$ cat config.mk
export PLATFORM = asap7
export DESIGN_NAME = bus_arbiter
export DESIGN_NICKNAME = d
export VERILOG_FILES = /design/src/rtl/bus_pkg.sv /design/src/rtl/rr_arbiter2.sv /design/src/rtl/bus_arbiter.sv
export SDC_FILE = /design/constraint.sdc
export NUM_CORES = 1
export LEC_CHECK = 0
export BUFFER_PORTS_ARGS = -buffer_cell BUFx4_ASAP7_75t_R
export CAP_MARGIN = 20
export CORE_ASPECT_RATIO = 1.4
export CORE_MARGIN = 2.5
export CORE_UTILIZATION = 40
export CORNER = BC
export DETAILED_ROUTE_END_ITERATION = 16
export MAX_ROUTING_LAYER = M5
export PLACE_DENSITY = 0.57
export SKIP_LAST_GASP = 1
export SLEW_MARGIN = 30
export SYNTH_ARGS = -nofsm -noshare
export SYNTH_HDL_FRONTEND = slang
export SYNTH_SLANG_ARGS = --single-unit
$ cat constraint.sdc
# times in ps, capacitances in fF
create_clock -name clk -period 330 [get_ports clk]
set_input_delay 33 -clock clk [delete_from_list [all_inputs] [get_ports clk]]
set_output_delay 33 -clock clk [all_outputs]
set_load 1 [all_outputs]
$ cat src/rtl/bus_pkg.sv
// Shared bus definitions for the serial system bus.
// Holds the arbiter state encoding and the width constants shared with
// slave_in_port (slave ID, address, data, burst length).
package bus_pkg;

  localparam int unsigned SLAVE_ID_W = 2;
  localparam int unsigned ADDR_W     = 12;
  localparam int unsigned DATA_W     = 8;
  localparam int unsigned BURST_W    = 13;

  // Arbiter connection phases
  typedef enum logic [1:0] {
    IDLE    = 2'd0,
    SID     = 2'd1,
    CONNECT = 2'd2,
    RELEASE = 2'd3
  } state_e;

endpackage

$ cat src/rtl/rr_arbiter2.sv
// Two-way round-robin pick between master 1 and master 2.
// Ports:
//   clk, reset  : clock, async active-high reset
//   req1, req2  : master request levels
//   advance     : commit the current pick as last_winner
//   winner_c    : combinational pick, 0 = master 1, 1 = master 2
//   any_req_c   : combinational, at least one request present
module rr_arbiter2 (
  input  logic clk,
  input  logic reset,
  input  logic req1,
  input  logic req2,
  input  logic advance,
  output logic winner_c,
  output logic any_req_c
);

  logic last_winner_q;
  logic last_winner_d;

  // On a tie the master that did not win last time is picked
  always_comb begin
    any_req_c = req1 | req2;
    if (req1 && req2) begin
      winner_c = ~last_winner_q;
    end else begin
      winner_c = req2;
    end
    last_winner_d = last_winner_q;
    if (advance && any_req_c) begin
      last_winner_d = winner_c;
    end
  end

  // Reset value favours master 1 on the first tie
  always_ff @(posedge clk or posedge reset) begin
    if (reset) begin
      last_winner_q <= 1'b1;
    end else begin
      last_winner_q <= last_winner_d;
    end
  end

endmodule

$ cat src/rtl/bus_arbiter.sv
// Serial system bus arbiter: grants one of two masters round-robin, captures
// the serial slave ID (LSB-first) from the granted master, drives the bus mux
// and one-hot slave select, and holds the connection until tx_done or timeout.
// Ports:
//   clk, reset         : clock, async active-high reset
//   m1_req, m2_req     : master request levels
//   m_sid, m_sid_valid : serial slave-ID bit and qualifier from granted master
//   tx_done            : one-cycle transaction-complete pulse
//   m1_grant, m2_grant : registered grants
//   msel               : bus mux select (0 = master 1, 1 = master 2)
//   slave_sel          : one-hot slave select, asserted in CONNECT only
//   bus_busy           : high whenever the arbiter is not idle
//   timeout            : one-cycle pulse on forced release
module bus_arbiter #(
  parameter int unsigned SLAVE_ID_W = bus_pkg::SLAVE_ID_W,
  parameter logic [11:0] TIMEOUT    = 12'd4095
) (
  input  logic                          clk,
  input  logic                          reset,
  input  logic                          m1_req,
  input  logic                          m2_req,
  input  logic                          m_sid,
  input  logic                          m_sid_valid,
  input  logic                          tx_done,
  output logic                          m1_grant,
  output logic                          m2_grant,
  output logic                          msel,
  output logic [(1<<SLAVE_ID_W)-1:0]    slave_sel,
  output logic                          bus_busy,
  output logic                          timeout
);

  localparam int unsigned SEL_W = 1 << SLAVE_ID_W;
  localparam int unsigned CNT_W = $clog2(SLAVE_ID_W + 1);
  localparam int unsigned TO_W  = 12;

  bus_pkg::state_e         state_q, state_d;
  logic [SLAVE_ID_W-1:0]   sid_q, sid_d;
  logic [CNT_W-1:0]        bit_cnt_q, bit_cnt_d;
  logic [TO_W-1:0]         to_cnt_q, to_cnt_d;
  logic                    m1_grant_q, m1_grant_d;
  logic                    m2_grant_q, m2_grant_d;
  logic                    msel_q, msel_d;
  logic [SEL_W-1:0]        slave_sel_q, slave_sel_d;
  logic                    bus_busy_q, bus_busy_d;
  logic                    timeout_q, timeout_d;

  logic                    arb_advance;
  logic                    winner_c;
  logic                    any_req_c;
  logic                    owner_req;

  rr_arbiter2 u_rr (
    .clk      (clk),
    .reset    (reset),
    .req1     (m1_req),
    .req2     (m2_req),
    .advance  (arb_advance),
    .winner_c (winner_c),
    .any_req_c(any_req_c)
  );

  // Next state, datapath and output values (outputs follow the next state)
  always_comb begin
    state_d     = state_q;
    sid_d       = sid_q;
    bit_cnt_d   = bit_cnt_q;
    to_cnt_d    = to_cnt_q;
    msel_d      = msel_q;
    timeout_d   = 1'b0;
    arb_advance = 1'b0;
    owner_req   = msel_q ? m2_req : m1_req;

    case (state_q)
      bus_pkg::IDLE: begin
        if (any_req_c) begin
          arb_advance = 1'b1;
          msel_d      = winner_c;
          sid_d       = '0;
          bit_cnt_d   = '0;
          state_d     = bus_pkg::SID;
        end
      end

      bus_pkg::SID: begin
        // A dropped request aborts the ID phase before any slave is selected
        if (!owner_req) begin
          sid_d     = '0;
          bit_cnt_d = '0;
          state_d   = bus_pkg::IDLE;
        end else if (m_sid_valid) begin
          for (int unsigned i = 0; i < SLAVE_ID_W; i++) begin
            if (bit_cnt_q == CNT_W'(i)) begin
              sid_d[i] = m_sid;
            end
          end
          bit_cnt_d = bit_cnt_q + CNT_W'(1);
          if (bit_cnt_q == CNT_W'(SLAVE_ID_W - 1)) begin
            to_cnt_d = '0;
            state_d  = bus_pkg::CONNECT;
          end
        end
      end

      bus_pkg::CONNECT: begin
        // tx_done takes priority over an expiring timeout
        if (tx_done) begin
          state_d = bus_pkg::RELEASE;
        end else if (to_cnt_q == (TIMEOUT - 12'd1)) begin
          timeout_d = 1'b1;
          state_d   = bus_pkg::RELEASE;
        end else begin
          to_cnt_d = to_cnt_q + TO_W'(1);
        end
      end

      bus_pkg::RELEASE: begin
        // Dead turnaround cycle: requests are not sampled here
        sid_d     = '0;
        bit_cnt_d = '0;
        to_cnt_d  = '0;
        state_d   = bus_pkg::IDLE;
      end

      default: begin
        state_d = bus_pkg::IDLE;
      end
    endcase

    m1_grant_d  = ((state_d == bus_pkg::SID) || (state_d == bus_pkg::CONNECT)) && !msel_d;
    m2_grant_d  = ((state_d == bus_pkg::SID) || (state_d == bus_pkg::CONNECT)) && msel_d;
    slave_sel_d = (state_d == bus_pkg::CONNECT) ? (SEL_W'(1) << sid_d) : '0;
    bus_busy_d  = (state_d != bus_pkg::IDLE);
  end

  // State and registered outputs
  always_ff @(posedge clk or posedge reset) begin
    if (reset) begin
      state_q     <= bus_pkg::IDLE;
      sid_q       <= '0;
      bit_cnt_q   <= '0;
      to_cnt_q    <= '0;
      m1_grant_q  <= 1'b0;
      m2_grant_q  <= 1'b0;
      msel_q      <= 1'b0;
      slave_sel_q <= '0;
      bus_busy_q  <= 1'b0;
      timeout_q   <= 1'b0;
    end else begin
      state_q     <= state_d;
      sid_q       <= sid_d;
      bit_cnt_q   <= bit_cnt_d;
      to_cnt_q    <= to_cnt_d;
      m1_grant_q  <= m1_grant_d;
      m2_grant_q  <= m2_grant_d;
      msel_q      <= msel_d;
      slave_sel_q <= slave_sel_d;
      bus_busy_q  <= bus_busy_d;
      timeout_q   <= timeout_d;
    end
  end

  assign m1_grant  = m1_grant_q;
  assign m2_grant  = m2_grant_q;
  assign msel      = msel_q;
  assign slave_sel = slave_sel_q;
  assign bus_busy  = bus_busy_q;
  assign timeout   = timeout_q;

endmodule

# Word level (Yosys, flattened, before mapping)
# Index checks and enable logic that the tools add are counted.
[word_totals]
ff_bits = 28
in_bits = 7
output_inout_bits = 9
wordCells = 76
[op_classes]
addsub = 2
n_eq_ne = 14
shifts = 1
mux = 33
n_bitwise = 2
reduce_logical = 13
[ops]
columns = ["operator", "count"]
rows = [
  ["two-way mux 12 bit", 5],
  ["case mux 12 bit (3 select lines)", 1],
  ["two-way mux 2 bit", 12],
  ["adder 12 x 1 -> 12 bit, second input constant", 1],
  ["== test 12 bit, second input constant", 1],
  ["inequality test 2 bit, second input constant", 6],
  ["case mux 2 bit (3 select lines)", 2],
  ["two-way mux 1 bit", 11],
  ["case mux 2 bit (4 select lines)", 1],
  ["== test 2 x 1 -> 1 bit, second input constant", 3],
  ["== test 2 bit, second input constant", 3],
  ["AND reduction 6 bit", 1],
  ["nonzero test 3 bit", 2],
  ["logical AND 1 bit", 4],
  ["logical NOT 2 bit", 2],
  ["two-way mux 4 bit", 1],
  ["left shift 1 x 2 -> 4 bit, first input constant", 1],
  ["inequality test 3 bit, second input constant", 1],
  ["AND reduction 3 bit", 1],
  ["adder 2 x 1 -> 2 bit, second input constant", 1],
  ["nonzero test 2 bit", 1],
  ["logical NOT 1 bit", 1],
  ["logical OR 1 bit", 1],
  ["NOT 1 bit", 1],
  ["OR 1 bit", 1],
]

# Longest topological paths before layout
# Gate-level depths: netlist of the first run.
[logic_depth]
depth_word = 8
ltp_mapped = 8
ltp_nobuf = 7

# Cells and area by module
# A second synthesis of the first run with hierarchy kept.
[unflattened]
hier_cells = 147
area_unflattened_um2 = 21.083
[by_module_without_submodules]
columns = ["mod", "n_inst", "cells_each", "area_per_inst_um2", "seq_area_each_um2"]
rows = [
  ["bus_arbiter", 1, 138, 20.091, 10.235],
  ["rr_arbiter2", 1, 9, 0.991, 0.379],
]

# Least setup slack after synthesis of the first run
# Ideal clock, no wire load.
[synth_timing]
kind = "register -> register"
from = "register to_cnt_q[2]"
to = "register m1_grant_q (netlist: m1_grant)"
setup_time_ps = 14.6
arrival_ps = 236.5
t_required_ps = 315.4
setup_slack_ps = 78.8
stages_incl_launch_ff = 7
path_buffers = 0
synth_period_minus_slack_ps = 251.2
cell_sequence = "DFFASRHQNx1 OR4x2 OR5x1 OR5x1 OA211x2 XNOR2x1 AND2x2"
[synth_via]
elab_chain_len = 7
elab_cells_between_ends = 8
cone_classes = "3 x eq/ne; 3 x mux; 2 x reduce/logical"
[synth_rtl]
columns = ["item", "line", "rtl"]
rows = [
  ["from (decl)", "bus_arbiter.sv:40", "logic [TO_W-1:0] to_cnt_q, to_cnt_d;"],
  ["from (signal assigned)", "bus_arbiter.sv:153", "to_cnt_q <= to_cnt_d;"],
  ["== test 12 bit (*)", "bus_arbiter.sv:109", "end else if (to_cnt_q == (TIMEOUT - 12'd1)) begin"],
  ["two-way mux 2 bit (*)", "bus_arbiter.sv:109", ""],
  ["two-way mux 2 bit (*)", "bus_arbiter.sv:107", "if (tx_done) begin"],
  ["case mux 2 bit (4 select lines) (*)", "bus_arbiter.sv:74", "case (state_q)"],
  ["== test 2 x 1 -> 1 bit or == test 2 bit (tied branches)", "bus_arbiter.sv:130", "m1_grant_d = ((state_d == bus_pkg::SID) || (state_d == bus_pkg::CONNECT)) && !msel_d;"],
  ["logical OR 1 bit (*)", "bus_arbiter.sv:130", ""],
  ["logical AND 1 bit (*)", "bus_arbiter.sv:130", ""],
  ["named net m1_grant_d", "bus_arbiter.sv:41", "logic m1_grant_q, m1_grant_d;"],
  ["to (signal assigned)", "bus_arbiter.sv:154", "m1_grant_q <= m1_grant_d;"],
  ["to (decl)", "bus_arbiter.sv:41", ""],
]
# Mark *: on every way through the listed nets, which the timed path passes. The rest lies on a longest branch.
# A chain may end at the register's enable or synchronous reset.

# Final worst setup path of the first run
# Same ends and word-level chain as after synthesis.

==> results.sh, run 1 <==
export IMPL_p_switching_mw=0.182
export IMPL_timing_fmax_mhz=3750
export IMPL_holdPathStages=2
export IMPL_layout_common_cells="DFFASRHQNx1 (28), TIEHIx1 (28), INVx1 (20)"
export IMPL_cp_top_family="simple AND/OR/NAND/NOR gates"
export IMPL_grt_total_usage_pct=3.95
export IMPL_cts_buffer_depth=2
export IMPL_cts_max_level=1
export IMPL_n_fill_cell=274
export IMPL_slew_headroom_pct=78.5
export IMPL_grt_max_degree=29
export IMPL_cts_buffers=3
export IMPL_p_clk_share_pct=11.7
export IMPL_worstPathRequired_ps=359
export IMPL_port_buffers=15
export IMPL_holdBufCountCts=0
export IMPL_end_kind="register"
export IMPL_rr_worst_depth=6
export IMPL_p_sw_share_pct=39.0
export IMPL_setup_ws_ps=63.2
export IMPL_run_status="complete, no violations"
export IMPL_wirelength_um=360
export IMPL_die_w_um=11.1
export IMPL_syn_area_per_cell_sq_um=0.148
export IMPL_post_drt_wl_per_cell_um=1.46
export IMPL_yosysTopAreaCellShare_pct=50.5
export IMPL_cts_resized=0
export IMPL_power_internal_mw=0.285
export IMPL_power_density_mw_per_mm2=18200
export IMPL_post_route_min_period_ps=267
export IMPL_synth_largest_area_cell="DFFASRHQNx1"
export IMPL_yosysSeqAreaShare_pct=50.5
export IMPL_num_vias=1367
export IMPL_overflow=0
export IMPL_crit_path_frequent_cell="OR5x1"
export IMPL_worst_hold_startpoint="tx_done"
export IMPL_tightest_slew_ps=68.9
export IMPL_dieArea_sq_um=151
export IMPL_reg2reg_to="m1_grant$_DFF_PP0_"
export IMPL_route_detailed_drc=0
export IMPL_die_y_um=13.6
export IMPL_initial_core_util_pct=41.5
export IMPL_fp_coreArea_sq_um=50.6
export IMPL_yosys_register_bits=28
export IMPL_leakagePower_nw=11.1
export IMPL_clk_latency_ps=40
export IMPL_dpl_hpwl_um=291
export IMPL_drive_gt1_share_pct=26.5
export IMPL_boundaryPins=16
export IMPL_rsz0062_at_grt="false"
export IMPL_synthesis_area_sq_um=21.0
export IMPL_critPathKind="register to register"
export IMPL_ir_drop_uv=3020
export IMPL_holdPathEnd="timeout$_DFF_PP0_"
export IMPL_slowest_stage="DFFASRHQNx1"
export IMPL_clkTransAtPathRegs_ps=37
export IMPL_cp_data_arrival_time_ps=296
export IMPL_yosysWarnings=1
export IMPL_max_stage_delay_ps=59
export IMPL_viasPerCell=5.53
export IMPL_area_growth_pct=21.7
export IMPL_synthCells=142
export IMPL_utilization_pct=50.5
export IMPL_drv_slew=0
export IMPL_r2r_start="to_cnt_q[2]$_DFFE_PP0P_"
export IMPL_hold_class="input pin to register"
export IMPL_tns_ps=0
export IMPL_clock_skew_ps=4.76
export IMPL_clock_sinks=28
export IMPL_pre_cts_ws_ps=66.7
export IMPL_clockRootBuffer="BUFx2"
export IMPL_hold_slack_ps=4.60
export IMPL_rows=31
export IMPL_final_hold_violation_count=0
export IMPL_layout_nets=193
export IMPL_power_frac_seq_pct=47.1
export IMPL_critPathMaxFanout=5
export IMPL_grt_pass1_vias=1327
export IMPL_maxCapViolations=0
export IMPL_crit_path_cell_trace="OR4x2 > OR5x1 > OR5x1 > OA211x2 > XNOR2x1 > AND2x2"
export IMPL_cts_setup_buffers=0
export IMPL_setup_viol=0
export IMPL_drtIter0Drc=22
export IMPL_drtAntennaViolNets=0
export IMPL_r2r_slack_ps=63
export IMPL_cp_start_kind="register"
export IMPL_ys_top_cells_by_area="DFFASRHQNx1 (51%), OAI21x1 (6.7%), AND2x2 (4.6%), AND3x1 (4.6%), INVx1 (4.2%)"
export IMPL_share_comb_of_total_power_pct=41.2
export IMPL_ys_types=27
export IMPL_antenna_cells=0
export IMPL_cts_tree="done"
export IMPL_dr_pass1_iters=2
export IMPL_cp_buffers_inverters=0
export IMPL_gp_congestion=0.510
export IMPL_fin_crit_sh_pct=80.8
export IMPL_grt_pass1_wl_um=604
-- per-stage QoR --
stage | cells | instance area, sq um | power, mW
floorplan | 169 | 22.2 | 0.382
global placement | 243 | 25.3 | 0.415
detailed placement | 243 | 25.3 | 0.417
CTS | 247 | 25.6 | 0.470
global route | 247 | 25.6 | 0.487
finish | 247 | 25.6 | 0.467
-- how the worst max path moves through the flow --
stage,from,slack [ps],depth (start not counted),end
6_report,to_cnt_q[2]$_DFFE_PP0P_,63,6,m1_grant$_DFF_PP0_
5_1_grt,to_cnt_q[2]$_DFFE_PP0P_,54,6,m2_grant$_DFF_PP0_
4_1_cts,to_cnt_q[2]$_DFFE_PP0P_,63,6,m2_grant$_DFF_PP0_
3_5_place_dp,to_cnt_q[2]$_DFFE_PP0P_,67,6,m2_grant$_DFF_PP0_
3_3_place_gp,to_cnt_q[2]$_DFFE_PP0P_,70,6,m2_grant$_DFF_PP0_
2_1_floorplan,to_cnt_q[2]$_DFFE_PP0P_,79,6,m1_grant$_DFF_PP0_
-- power groups by stage --
stage	logic [mW]	registers (mW)	clock network, mW
global placement	0.192	0.223	0
floorplan	0.172	0.210	0
global route	0.203	0.224	0.0596
CTS	0.194	0.220	0.0559
detailed placement	0.193	0.224	0
finish	0.192	0.220	0.0545
-- synthesized netlist by cell type --
| cell | number |
|---|---|
| NOR2x1 | 7 |
| OR3x4 | 1 |
| AOI21x1 | 5 |
| XNOR2x1 | 1 |
| DFFASRHQNx1 | 28 |
| INVx1 | 20 |
| OR4x2 | 3 |
| BUFx4f | 1 |
| BUFx2 | 3 |
| XOR2x2 | 1 |
| AND2x2 | 11 |
| XNOR2x2 | 1 |
| OR3x1 | 6 |
| AO22x1 | 1 |
| AOI221x1 | 1 |
| AOI22x1 | 1 |
| NAND2x1 | 5 |
| AO21x1 | 6 |
| OA211x2 | 4 |
| TIEHIx1 | 1 |
| AND3x1 | 11 |
| OAI22x1 | 1 |
| OR5x1 | 3 |
| OA21x2 | 3 |
| INVx2 | 1 |
| OAI21x1 | 12 |
| OR2x2 | 4 |
-- layer usage --
layer  global-route usage (%)  vias up  wire, um
M7                          -        -         0
M6                          -        0         0
M5                       1.17        0        21
M4                       1.01       21        16
M3                       6.92       42       204
M2                       5.47      772       118
M1                          -      532         -
-- cells by family (layout without fill, tap and decap cells) --
kind of cell | Yosys count | in the layout | synth area share [%]
flops | 28 | 28 | 50.5
compound gates | 34 | 34 | 18.6
xor+xnor | 3 | 3 | 2.36
other cells | 1 | 28 | 0.208
simple gates | 51 | 51 | 22.3
buf+inv | 25 | 41 | 6.04
-- registers in the layout, indices dropped and copies added (netlist names) --
register            cells
bus_busy                1
m2_grant                1
sid_q                   2
slave_sel               4
m1_grant                1
to_cnt_q               12
bit_cnt_q               2
u_rr.last_winner_q      1
state_q                 2
timeout                 1
msel                    1
-- final cells by class --
cell class	count	area, sq um	area share, %
clock buffers	3	0.219	0.855
clock inverters	1	0.0729	0.285
inverters	21	0.933	3.65
multi-input cells	88	9.08	35.5
flip-flops and latches	28	10.6	41.5
well taps	62	1.81	7.07
tie cells	28	1.22	4.79
repair buffers	16	1.62	6.33
No activity file was read; power rests on OpenSTA's default activity.
==> run 2: changes to the inputs <==
Settings changed: ABC_AREA from default to 1, PLACE_DENSITY 0.57 to 0.58.
Clock period 330 ps to 220 ps, I/O delays scaled along.
==> run 2 against run 1 <==
Effect of this change:
- via count grew 21%
- first-iteration DRC count is 4.5% lower
- die area rose by 16%
- non-clock buffer count up 3
- cell area grew 24%
- fmax up 38%
- wire length increased by 26%
- final cell count increased by 28%
- largest cell class is now multi-input combinational cells
==> results.sh, run 2 <==
export IMPL_synth_most_common_cell="INVx1"
export IMPL_clk_latency_ps=39
export IMPL_setup_viol=0
export IMPL_gp_congestion=0.563
export IMPL_run_status="complete, no violations"
export IMPL_seqCellArea_sq_um=10.6
export IMPL_rsz0062_at_grt="false"
export IMPL_total_power_mw=0.689
export IMPL_grt_pass1_vias=1713
export IMPL_clkTransAtPathRegs_ps=34
export IMPL_cts_resized=0
export IMPL_route_detailed_drc=0
export IMPL_die_w_um=11.9
export IMPL_dieArea_sq_um=175
export IMPL_holdBufCountCts=1
export IMPL_viasPerCell=5.24
export IMPL_worstPathRequired_ps=245
export IMPL_critPathMaxFanout=4
export IMPL_hold_slack_ps=4.99
export IMPL_boundaryPins=16
export IMPL_drv_slew=0
export IMPL_multi_input_area_sq_um=13.6
export IMPL_antenna_cells=0
export IMPL_ys_types=26
export IMPL_post_route_min_period_ps=194
export IMPL_synth_commonest_cells="INVx1 (41), OAI21x1 (32), DFFASRHQNx1 (28)"
export IMPL_pre_cts_ws_ps=29.1
export IMPL_num_vias=1650
export IMPL_layout_nets=253
export IMPL_port_buffers=15
export IMPL_leakagePower_nw=14.8
export IMPL_synthCells=198
export IMPL_cp_start_kind="register"
export IMPL_final_common_cell="INVx1"
export IMPL_maxCapViolations=0
export IMPL_drtIter0Drc=21
export IMPL_initial_core_util_pct=41.3
export IMPL_setup_ws_ps=26.4
export IMPL_post_drt_wl_per_cell_um=1.44
export IMPL_yosysSeqAreaShare_pct=39.7
export IMPL_cts_setup_buffers=0
export IMPL_synth_largest_area_cell="DFFASRHQNx1"
export IMPL_drtAntennaViolNets=0
export IMPL_critPathKind="register to register"
export IMPL_yosys_register_bits=28
export IMPL_clockRootBuffer="BUFx2"
export IMPL_clock_sinks=28
export IMPL_largest_register="to_cnt_q"
export IMPL_rr_worst_depth=7
export IMPL_drive_gt1_share_pct=23.7
export IMPL_cts_tree="done"
export IMPL_yosys_most_used_dff="DFFASRHQNx1"
export IMPL_fin_crit_sh_pct=88.0
export IMPL_end_kind="register"
export IMPL_yosysWarnings=1
export IMPL_tns_ps=0
export IMPL_synthesis_area_sq_um=26.7
export IMPL_timing_fmax_mhz=5170
export IMPL_power_density_mw_per_mm2=21700
export IMPL_cp_data_arrival_time_ps=218
export IMPL_area_growth_pct=18.9
export IMPL_cts_max_level=1
export IMPL_die_y_um=14.7
export IMPL_slew_headroom_pct=74.0
export IMPL_final_hold_violation_count=0
export IMPL_largest_reg_flops=12
export IMPL_grt_pass1_wl_um=774
export IMPL_yosysTopAreaCellShare_pct=39.7
export IMPL_syn_area_per_cell_sq_um=0.135
export IMPL_grt_total_usage_pct=4.47
export IMPL_cts_buffers=3
export IMPL_layout_common_cells="INVx1 (41), OAI21x1 (32), DFFASRHQNx1 (28), TIEHIx1 (28)"
export IMPL_utilization_pct=49.0
export IMPL_rows=35
export IMPL_overflow=0
export IMPL_dpl_hpwl_um=372
export IMPL_dr_pass1_iters=3
export IMPL_grt_max_degree=19
export IMPL_wirelength_um=454
export IMPL_ys_top_cells_by_area="DFFASRHQNx1 (40%), OAI21x1 (14%), INVx1 (6.7%), NAND2x1 (4.9%), NAND2x2 (4.4%)"
export IMPL_fp_coreArea_sq_um=64.8
export IMPL_n_fill_cell=377
export IMPL_cts_buffer_depth=2
export IMPL_tightest_slew_ps=83.1
export IMPL_holdPathStages=3
export IMPL_hold_class="input pin to register"
export IMPL_clock_skew_ps=4.63
export IMPL_ir_drop_uv=4120
export IMPL_ys_async_sr_fraction_pct=100
run 2: changes by cell type in the layout (fill, tap and decap cells not counted), sizes merged, moves of 7 or more:
cell	change
OR3	-7
OAI21	+20
AND3	-9
INV	+24
NOR2	+7
NAND2	+18
run 2: kinds of logic after synthesis:
| group | after synthesis | share of synthesized area, % |
|---|---|---|
| other | 1 | 0.164 |
| buffers and inverters | 49 | 9.43 |
| AO/OA/AOI/OAI | 56 | 23.2 |
| XOR/XNOR | 3 | 1.80 |
| flip-flops | 28 | 39.7 |
| AND/OR/NAND/NOR | 61 | 25.7 |
run 2: final cells by class:
class / instances / area share, %
Tie cell: 28 / 3.85
Timing Repair Buffer: 19 / 5.87
Clock buffer: 4 / 1.24
Sequential cell: 28 / 33.4
Multi-Input combinational cell: 120 / 42.7
Tap cell: 70 / 6.42
Inverter: 46 / 6.56
run 2: path summary, 6_finish.rpt:
kind	from	end	slack, ps
min in group asynchronous	reset	slave_sel[1]$_DFF_PP0_	8
max reg2reg	to_cnt_q[0]$_DFFE_PP0P_	to_cnt_q[6]$_DFFE_PP0P_	26
max	to_cnt_q[0]$_DFFE_PP0P_	to_cnt_q[6]$_DFFE_PP0P_	26
min	tx_done	timeout$_DFF_PP0_	5
max in group asynchronous	reset	state_q[0]$_DFF_PP0_	155
min reg2reg	bit_cnt_q[1]$_DFFE_PP0P_	bit_cnt_q[1]$_DFFE_PP0P_	42
run 2: per-layer routing:
metal  wire, um  global-route usage [%]
M7            0                       -
M6            0                       -
M5           13                    1.07
M4           26                    1.36
M3          272                    8.23
M2          141                    5.74
run 2: where the power goes:
group | internal (mW) | switching (mW) | total (mW) | leakage (nW)
clock | 0.0393 | 0.0569 | 0.0963 | 0.283
combinational | 0.131 | 0.254 | 0.385 | 11.6
sequential | 0.179 | 0.0293 | 0.208 | 2.90
total | 0.349 | 0.340 | 0.689 | 14.8
run 2: critical path, stage by stage (launching register included):
cell and delay (ps):
DFFASRHQNx1 62, NOR2x1 24, NAND2x1 24, INVx1 16, NAND2x1 16, AND2x2 17, OAI21x1 8, OAI21x1 12
run 2: through the flow:
step	std cells	area, sq um
2_1_floorplan	225	27.9
4_1_cts	315	31.8
3_5_place_dp	310	31.3
5_1_grt	315	31.8
6_report	315	31.8
3_3_place_gp	310	31.3
==> run 3: changes to the inputs <==
Settings changed: PLACE_DENSITY 0.58 to 0.56.
Clock period 220 ps to 245 ps, I/O delays scaled along.
==> run 3 against run 2 <==
Effect of this change:
- sequential cell count unchanged
- via count increased by 0.48%
- largest power group unchanged
- sequential share of layout area about the same
- combinational power decreased by 9.6%
==> results.sh, run 3 (same netlist as run 2, synthesis figures left out) <==
export IMPL_dpl_hpwl_um=379
export IMPL_cts_resized=0
export IMPL_final_hold_violation_count=0
export IMPL_initial_core_util_pct=41.3
export IMPL_clockRootBuffer="BUFx2"
export IMPL_area_growth_pct=18.7
export IMPL_port_buffers=15
export IMPL_grt_pass1_wl_um=768
export IMPL_rsz0062_at_grt="false"
export IMPL_grt_pass1_vias=1664
export IMPL_grt_max_degree=20
export IMPL_final_cells=315
export IMPL_layout_nets=253
export IMPL_final_common_cell="INVx1"
export IMPL_grt_total_usage_pct=4.47
export IMPL_drtAntennaViolNets=0
export IMPL_cts_buffer_depth=2
export IMPL_tns_ps=0
export IMPL_wirelength_um=457
export IMPL_clock_sinks=28
export IMPL_critPathMaxFanout=4
export IMPL_power_density_mw_per_mm2=19100
export IMPL_maxCapViolations=0
export IMPL_cts_max_level=1
export IMPL_cp_data_arrival_time_ps=220
export IMPL_hold_slack_ps=6.34
export IMPL_total_power_mw=0.608
export IMPL_slew_headroom_pct=73.9
export IMPL_die_y_um=14.7
export IMPL_cts_setup_buffers=0
export IMPL_run_status="complete, no violations"
export IMPL_dieArea_sq_um=175
export IMPL_worstPathRequired_ps=271
export IMPL_timing_fmax_mhz=5170
export IMPL_fin_crit_sh_pct=79.0
export IMPL_layout_common_cells="INVx1 (41), OAI21x1 (32), DFFASRHQNx1 (28), TIEHIx1 (28)"
export IMPL_post_drt_wl_per_cell_um=1.45
export IMPL_dr_pass1_iters=2
export IMPL_clk_latency_ps=39
export IMPL_utilization_pct=49.0
export IMPL_die_w_um=11.9
export IMPL_clock_skew_ps=4.31
export IMPL_ir_drop_uv=4180
export IMPL_route_detailed_drc=0
export IMPL_largest_register="to_cnt_q"
export IMPL_overflow=0
export IMPL_num_vias=1658
export IMPL_hold_class="input pin to register"
export IMPL_critPathKind="register to register"
export IMPL_viasPerCell=5.26
export IMPL_drv_slew=0
export IMPL_cp_start_kind="register"
export IMPL_post_route_min_period_ps=193
export IMPL_drtIter0Drc=16
export IMPL_setup_viol=0
export IMPL_clkTransAtPathRegs_ps=34
export IMPL_rows=35
export IMPL_leakagePower_nw=14.8
export IMPL_gp_congestion=0.592
export IMPL_cts_buffers=3
export IMPL_postPlaceCellArea_sq_um=31.4
export IMPL_tightest_slew_ps=83.6
export IMPL_antenna_cells=0
export IMPL_largest_reg_flops=12
export IMPL_cts_tree="done"
export IMPL_setup_ws_ps=51.6
export IMPL_numPlacedInstances=310
export IMPL_fp_coreArea_sq_um=64.8
export IMPL_drive_gt1_share_pct=23.7
export IMPL_boundaryPins=16
export IMPL_fin_area_sq_um=31.7
export IMPL_end_kind="register"
export IMPL_pre_cts_ws_ps=56.0
-- run 3: changes by cell type in the layout (fill, tap and decap cells not counted) --
cell,delta
BUFx6f,+1
BUFx8,-1
BUFx3,-1
INVx3,+1
-- run 3: routing by layer --
| layer | vias to the layer above | routed length, um | GRT usage, % |
|---|---|---|---|
| M3 | 41 | 279 | 8.47 |
| M4 | 13 | 30 | 1.29 |
| M1 | 680 | - | - |
| M5 | 0 | 8 | 0.840 |
| M7 | - | 0 | - |
| M6 | 0 | 0 | - |
| M2 | 924 | 139 | 5.73 |
-- run 3: final cells by class --
type	instances	area [sq um]
flip-flops and latches	28	10.6
well taps	70	2.04
clock inverters	1	0.0729
repair buffers	19	1.92
fillers	394	33.1
clock buffers	3	0.219
tie cells	28	1.22
multi-input cells	120	13.6
inverters	46	2.08
-- run 3: power breakdown --
group	total, mW	internal [mW]	switching (mW)
combinational	0.348	0.118	0.231
clock	0.0729	0.0194	0.0535
sequential	0.186	0.161	0.0257
total	0.608	0.298	0.310
-- run 3: worst max-delay path, cell delays in order (launching register included) --
cell and delay [ps]:
DFFASRHQNx1 61, NOR2x1 24, NAND2x1 23, INVx1 17, NAND2x1 17, OA21x2 20, OAI21x1 8, OAI21x1 11
-- run 3: final timing paths --
check	start	end	slack, ps	cells past startpoint
setup / recovery	to_cnt_q[0]$_DFFE_PP0P_	to_cnt_q[7]$_DFFE_PP0P_	52	7
hold / removal	tx_done	timeout$_DFF_PP0_	6	3
setup reg to reg	to_cnt_q[0]$_DFFE_PP0P_	to_cnt_q[7]$_DFFE_PP0P_	52	7
hold reg to reg	bit_cnt_q[1]$_DFFE_PP0P_	bit_cnt_q[1]$_DFFE_PP0P_	41	1
max in group asynchronous	reset	u_rr.last_winner_q$_DFFE_PP1P_	172	4
min in group asynchronous	reset	to_cnt_q[5]$_DFFE_PP0P_	10	3
-- run 3: repair_timing --
| item | in CTS | in global routing |
|---|---|---|
| endpoints found under the setup margin | 0 | 0 |
| hold buffers | 1 | 0 |
| endpoints found under the hold margin | 9 | 0 |
